**src/rtl/uart_alu_sequencer.sv**
```systemverilog
// -----------------------------------------------------------------------------
// uart_alu_sequencer
//
// Purpose:
//   Collects a three-byte command frame from a UART receiver (operand A,
//   operand B, opcode), presents it to an external combinational ALU,
//   captures the ALU result and hands it to a UART transmitter. It then
//   waits for the transmitter to finish before accepting the next frame.
//   An inter-byte timeout aborts half-received frames. Bytes that arrive
//   while a result is being processed or sent are dropped and flagged.
//
// Parameters:
//   NB_DATA  byte / operand width
//   NB_OP    opcode width (taken from the low bits of the opcode byte)
//   TIMEOUT  inter-byte timeout in clock cycles (>= 2)
//
// Ports:
//   i_clk          single clock, all logic on its rising edge
//   i_rst          synchronous, active-high reset
//   i_rx_data      byte from the UART receiver
//   i_rx_done      receiver byte-valid (level or pulse; rising edge counts)
//   i_alu_result   combinational ALU result
//   o_alu_a        operand A to the ALU
//   o_alu_b        operand B to the ALU
//   o_alu_op       opcode to the ALU
//   o_tx_data      byte to the UART transmitter
//   o_tx_start     one-cycle transmit request
//   i_tx_done      transmitter finished pulse
//   o_busy         high whenever the sequencer is not idle
//   o_err_timeout  one-cycle pulse when a partial frame is aborted
//   o_overrun      one-cycle pulse when a received byte is dropped
// -----------------------------------------------------------------------------
module uart_alu_sequencer #(
  parameter int NB_DATA = 8,
  parameter int NB_OP   = 6,
  parameter int TIMEOUT = 1000
) (
  input  logic               i_clk,
  input  logic               i_rst,
  input  logic [NB_DATA-1:0] i_rx_data,
  input  logic               i_rx_done,
  input  logic [NB_DATA-1:0] i_alu_result,
  output logic [NB_DATA-1:0] o_alu_a,
  output logic [NB_DATA-1:0] o_alu_b,
  output logic [NB_OP-1:0]   o_alu_op,
  output logic [NB_DATA-1:0] o_tx_data,
  output logic               o_tx_start,
  input  logic               i_tx_done,
  output logic               o_busy,
  output logic               o_err_timeout,
  output logic               o_overrun
);

  // Counter only ever needs to hold 0 .. TIMEOUT-1.
  localparam int NB_CNT = (TIMEOUT > 2) ? $clog2(TIMEOUT) : 1;
  localparam logic [NB_CNT-1:0] CNT_LAST = NB_CNT'(TIMEOUT - 1);

  typedef enum logic [2:0] {
    ST_IDLE    = 3'd0,
    ST_WAIT_B  = 3'd1,
    ST_WAIT_OP = 3'd2,
    ST_EXEC    = 3'd3,
    ST_SEND    = 3'd4,
    ST_WAIT_TX = 3'd5
  } state_t;

  state_t              state_reg;
  state_t              state_next;

  logic                rx_prev_reg;
  logic                byte_event;

  logic [NB_CNT-1:0]   cnt_reg;
  logic [NB_CNT-1:0]   cnt_next;

  logic [NB_DATA-1:0]  alu_a_reg;
  logic [NB_DATA-1:0]  alu_b_reg;
  logic [NB_OP-1:0]    alu_op_reg;
  logic [NB_DATA-1:0]  tx_data_reg;
  logic                err_timeout_reg;
  logic                overrun_reg;

  // Load enables / pulse requests produced by the next-state logic.
  logic                load_a;
  logic                load_b;
  logic                load_op;
  logic                load_tx;
  logic                timeout_fire;
  logic                overrun_next;

  // A byte is only recognised on a 0->1 transition of i_rx_done, so a
  // receiver that holds its valid flag high yields exactly one byte.
  assign byte_event = i_rx_done & ~rx_prev_reg;

  // ---------------------------------------------------------------------------
  // State register
  // ---------------------------------------------------------------------------
  always_ff @(posedge i_clk) begin
    if (i_rst) begin
      state_reg <= ST_IDLE;
    end else begin
      state_reg <= state_next;
    end
  end

  // ---------------------------------------------------------------------------
  // Next-state and control decode
  // ---------------------------------------------------------------------------
  always_comb begin
    state_next   = state_reg;
    cnt_next     = '0;
    load_a       = 1'b0;
    load_b       = 1'b0;
    load_op      = 1'b0;
    load_tx      = 1'b0;
    timeout_fire = 1'b0;
    overrun_next = 1'b0;

    case (state_reg)
      ST_IDLE: begin
        if (byte_event) begin
          load_a     = 1'b1;
          state_next = ST_WAIT_B;
        end
      end

      ST_WAIT_B: begin
        // A byte arriving on the threshold cycle takes priority over
        // the timeout.
        if (byte_event) begin
          load_b     = 1'b1;
          state_next = ST_WAIT_OP;
        end else if (cnt_reg == CNT_LAST) begin
          timeout_fire = 1'b1;
          state_next   = ST_IDLE;
        end else begin
          cnt_next = cnt_reg + NB_CNT'(1);
        end
      end

      ST_WAIT_OP: begin
        if (byte_event) begin
          load_op    = 1'b1;
          state_next = ST_EXEC;
        end else if (cnt_reg == CNT_LAST) begin
          timeout_fire = 1'b1;
          state_next   = ST_IDLE;
        end else begin
          cnt_next = cnt_reg + NB_CNT'(1);
        end
      end

      ST_EXEC: begin
        // Operands became valid at the end of the opcode cycle, so the
        // ALU result is settled here.
        load_tx      = 1'b1;
        overrun_next = byte_event;
        state_next   = ST_SEND;
      end

      ST_SEND: begin
        // i_tx_done is deliberately not looked at here: a done pulse
        // from a previous transfer must not complete this one.
        overrun_next = byte_event;
        state_next   = ST_WAIT_TX;
      end

      ST_WAIT_TX: begin
        overrun_next = byte_event;
        if (i_tx_done) begin
          state_next = ST_IDLE;
        end
      end

      default: begin
        state_next = ST_IDLE;
      end
    endcase
  end

  // ---------------------------------------------------------------------------
  // Edge detector, timeout counter, datapath and status pulses
  // ---------------------------------------------------------------------------
  always_ff @(posedge i_clk) begin
    if (i_rst) begin
      rx_prev_reg     <= 1'b0;
      cnt_reg         <= '0;
      alu_a_reg       <= '0;
      alu_b_reg       <= '0;
      alu_op_reg      <= '0;
      tx_data_reg     <= '0;
      err_timeout_reg <= 1'b0;
      overrun_reg     <= 1'b0;
    end else begin
      rx_prev_reg     <= i_rx_done;
      cnt_reg         <= cnt_next;
      err_timeout_reg <= timeout_fire;
      overrun_reg     <= overrun_next;
      if (load_a) begin
        alu_a_reg <= i_rx_data;
      end
      if (load_b) begin
        alu_b_reg <= i_rx_data;
      end
      if (load_op) begin
        alu_op_reg <= i_rx_data[NB_OP-1:0];
      end
      if (load_tx) begin
        tx_data_reg <= i_alu_result;
      end
    end
  end

  // ---------------------------------------------------------------------------
  // Outputs
  // ---------------------------------------------------------------------------
  assign o_alu_a       = alu_a_reg;
  assign o_alu_b       = alu_b_reg;
  assign o_alu_op      = alu_op_reg;
  assign o_tx_data     = tx_data_reg;
  assign o_tx_start    = (state_reg == ST_SEND);
  assign o_busy        = (state_reg != ST_IDLE);
  assign o_err_timeout = err_timeout_reg;
  assign o_overrun     = overrun_reg;

endmodule

```
**config.mk**
```make
export PLATFORM = ihp-sg13g2
export DESIGN_NAME = uart_alu_sequencer
export DESIGN_NICKNAME = d
export VERILOG_FILES = /design/src/rtl/uart_alu_sequencer.sv
export SDC_FILE = /design/constraint.sdc
export NUM_CORES = 1
export LEC_CHECK = 0
export BUFFER_PORTS_ARGS = -buffer_cell sg13g2_buf_2
export CAP_MARGIN = 20
export CORE_MARGIN = 20
export CORE_UTILIZATION = 49
export DETAILED_ROUTE_END_ITERATION = 8
export PLACE_DENSITY = 0.78
export SLEW_MARGIN = 10
export SYNTH_ARGS = -nofsm -noshare
export SYNTH_HDL_FRONTEND = slang
export SYNTH_SLANG_ARGS = --single-unit
```
**constraint.sdc**
```tcl
create_clock -name i_clk -period 1.2 [get_ports i_clk]
set_clock_uncertainty 0.15 [all_clocks]
set_input_delay 0.3 -clock i_clk [delete_from_list [all_inputs] [get_ports i_clk]]
set_output_delay 0.3 -clock i_clk [all_outputs]
set_load 0.03 [all_outputs]
```
==> out/metrics.cfg <==
[outcome]
outcome = finished clean

[setup_path]
rr_endpoint = o_alu_b[3]
required_ps = 750
cp_num_cells = 4
crit_arrival_ps = 730
path_class = flip-flop to output port
cpPeakStageDelay_ps = 200
cp-end-kind = output port
critPathSlowestCell = dfrbpq_2
cp-start-kind = flip-flop
r2r_slack_ps = 60
cp_top_family = buffers and inverters
worstPathCellList = buf_8 > nor3_2 > inv_1 > buf_4
cp_max_fo = 3
r2r_start = rx_prev_reg
critPathBufInv = 3
reg2regPathDepth = 6

[sta]
drv_slew = 0
worst_pin_slew_ps = 201.8
setup_viol = 0
max_freq_ghz = 0.8440
rsz0062_at_grt = yes
fin_crit_ps = 1185
post-route-period-util_pct = 98.74
drv_fanout = 0
finalHoldViolations = 0
fin_ws_ps = 15.14
slew_headroom_pct = 91.95

[power]
peakVddDrop_uv = 6264
p_leak_uw = 0.1795
p_per_area_mw_per_mm2 = 585.3

[detailed_routing]
routed-wl-metal4_um = 86
viasPerCell = 4.890
drc = 0
antenna_left = 0
drt_first_pass_iters = 4
wl_metal3_mm = 3.272
maxUsedRoutingLayer = Metal4
vias = 1824
wirelength_mm = 7.317
drt-metal2-wl_mm = 3.958
drt_iter0_drc = 55
wl_per_cell_um = 19.62

[synth]
yosysMostFrequentCell = dfrbpq_1
avgSynthCellArea_sq_um = 17.05
synth.distinct_cells = 27
synth_top_area_share_pct = 56.97
synthFlopType = dfrbpq_1
yosys_register_bits = 46
synthTopCellsByArea = dfrbpq_1 57%, a21oi_1 8.3%, nand2_1 7.7%, nand2b_1 5.7%, buf_8 2.4%
synth_cells = 232
yosysWarnings = 1
synth_top_cell_by_area = dfrbpq_1
netlist_top_cells_count = 46 x dfrbpq_1, 42 x nand2_1, 36 x a21oi_1
syn_area_sq_mm = 0.003955
ys_seq_area_share_pct = 56.97

[floorplan]
dieArea_sq_mm = 0.01686
die_h_um = 129.8
core-area_sq_mm = 0.007762
well_tap_count = 0
fp-row-count = 23
die_w_um = 129.8
initial_core_util_pct = 50.96
pin_count = 54

[place]
dp_hpwl_mm = 5.718
place_ws_ps = -75.61
place_congestion = 0.5232
port_buffers = 53

[clock_tree]
cts_tree = built
clockBufferDepth = 2
cts-htree-levels = 3
cts_hold_buffers = 0
cts_root_buf = buf_4
numCtsBuffers = 9
cts_sinks = 46
clk_pin_slew_ps = 40
clock_latency_ps = 220

[hold_path]
hold_path_depth = 3
whs_endpoint = o_tx_data[1]
hp-class = input port to flip-flop
hold_path.startpoint = i_alu_result[1]

[grt]
grt_usage_pct = 5.906
grt_pass1_wl_mm = 11.34
grt_pass1_vias = 1918
grt-ovfl-total = 0
grt_max_degree = 9
antenna_found_initial = 0

[layout]
largest_reg_flops = 10
seq_area_sq_mm = 0.002264
nNetsFinal = 393
multiInputGateArea_sq_mm = 0.001502
drive_gt1_share_pct = 24.93
fin_util_pct = 67.02
area_delta_synth_final_pct = 31.51
fillers = 417
diodes = 0

[job]
maxCapViolCount = 0

kinds of logic after synthesis:
kind of cell	count (synthesis)	synth area share, %
buf+inv	24	5.780
simple gates	112	24.68
flops	46	56.97
compound gates	43	10.18
other cells	1	0.1835
xor+xnor	6	2.202
metrics by stage:
| step | TNS [ps] | power, uW | hold WS [ps] | area, sq um | std cells |
|---|---|---|---|---|---|
| after detailed placement | -903.1 | 2441 | 139.5 | 4877 | 350 |
| after floorplan | 0 | 2349 | 120.4 | 4282 | 277 |
| after global placement | -281.5 | 2433 | 136.4 | 4877 | 350 |
| after global routing | -95.11 | 3149 | 79.88 | 5202 | 373 |
| final | 0 | 3045 | 97.44 | 5202 | 373 |
| after CTS | 0 | 3048 | 92.75 | 5075 | 362 |
power breakdown:
group	internal [uW]	switching [uW]
Combinational	128	162
Clock	281	324
Sequential	2130	19.1
metal layers:
metal   up-vias  GRT usage, %
Metal1     1034             -
Metal2      777         14.78
Metal3       13         9.469
Metal4        0       0.05537
Metal5        -             0
worst reg2reg max path, stage by stage, from the launching register on:
cell and delay (ps):
dfrbpq_1 170, nand2b_2 150, nor4_2 210, buf_1 130, buf_1 80, nand2b_1 70, a21oi_1 60
cells in the final DEF, fill, tap and decap left out, drive strengths merged:
cell type,n
inv,13
nand2b,26
and3,1
nand2,42
nor2b,5
xnor2,4
and2,2
a221oi,2
nor2,13
o21ai,4
nand4,1
or2,3
buf,107
nand3,6
tiehi,46
xor2,2
dfrbpq,46
or3,1
nor3,5
nor4,7
a22oi,1
a21oi,36
area by class of cell:
| cell class | count | share of cell area [%] |
|---|---|---|
| multi-input combinational | 161 | 28.88 |
| inverter | 11 | 1.151 |
| clock buffer | 9 | 2.511 |
| timing repair buffer | 98 | 17.30 |
| tie | 46 | 6.418 |
| sequential | 46 | 43.53 |
| clock inverter | 2 | 0.2093 |
repair_timing:
| action | 4_1_cts | 5_1_grt |
|---|---|---|
| resized for setup | 10 | 13 |
| endpoints found under the setup margin | 3 | 28 |
| pin swaps | 1 | 9 |
| setup buffers | 1 | 11 |
worst max-delay path by stage:
stage             endpoint    startpoint  slack, ps
2_1_floorplan   o_alu_a[6]     i_rx_done         40
3_3_place_gp   o_alu_op[4]     i_rx_done        -40
3_5_place_dp    o_alu_b[0]     i_rx_done        -80
4_1_cts             o_busy  state_reg[1]         10
5_1_grt             o_busy  state_reg[1]        -30
6_report            o_busy  state_reg[1]         20
(Power assumes the default switching activity.)
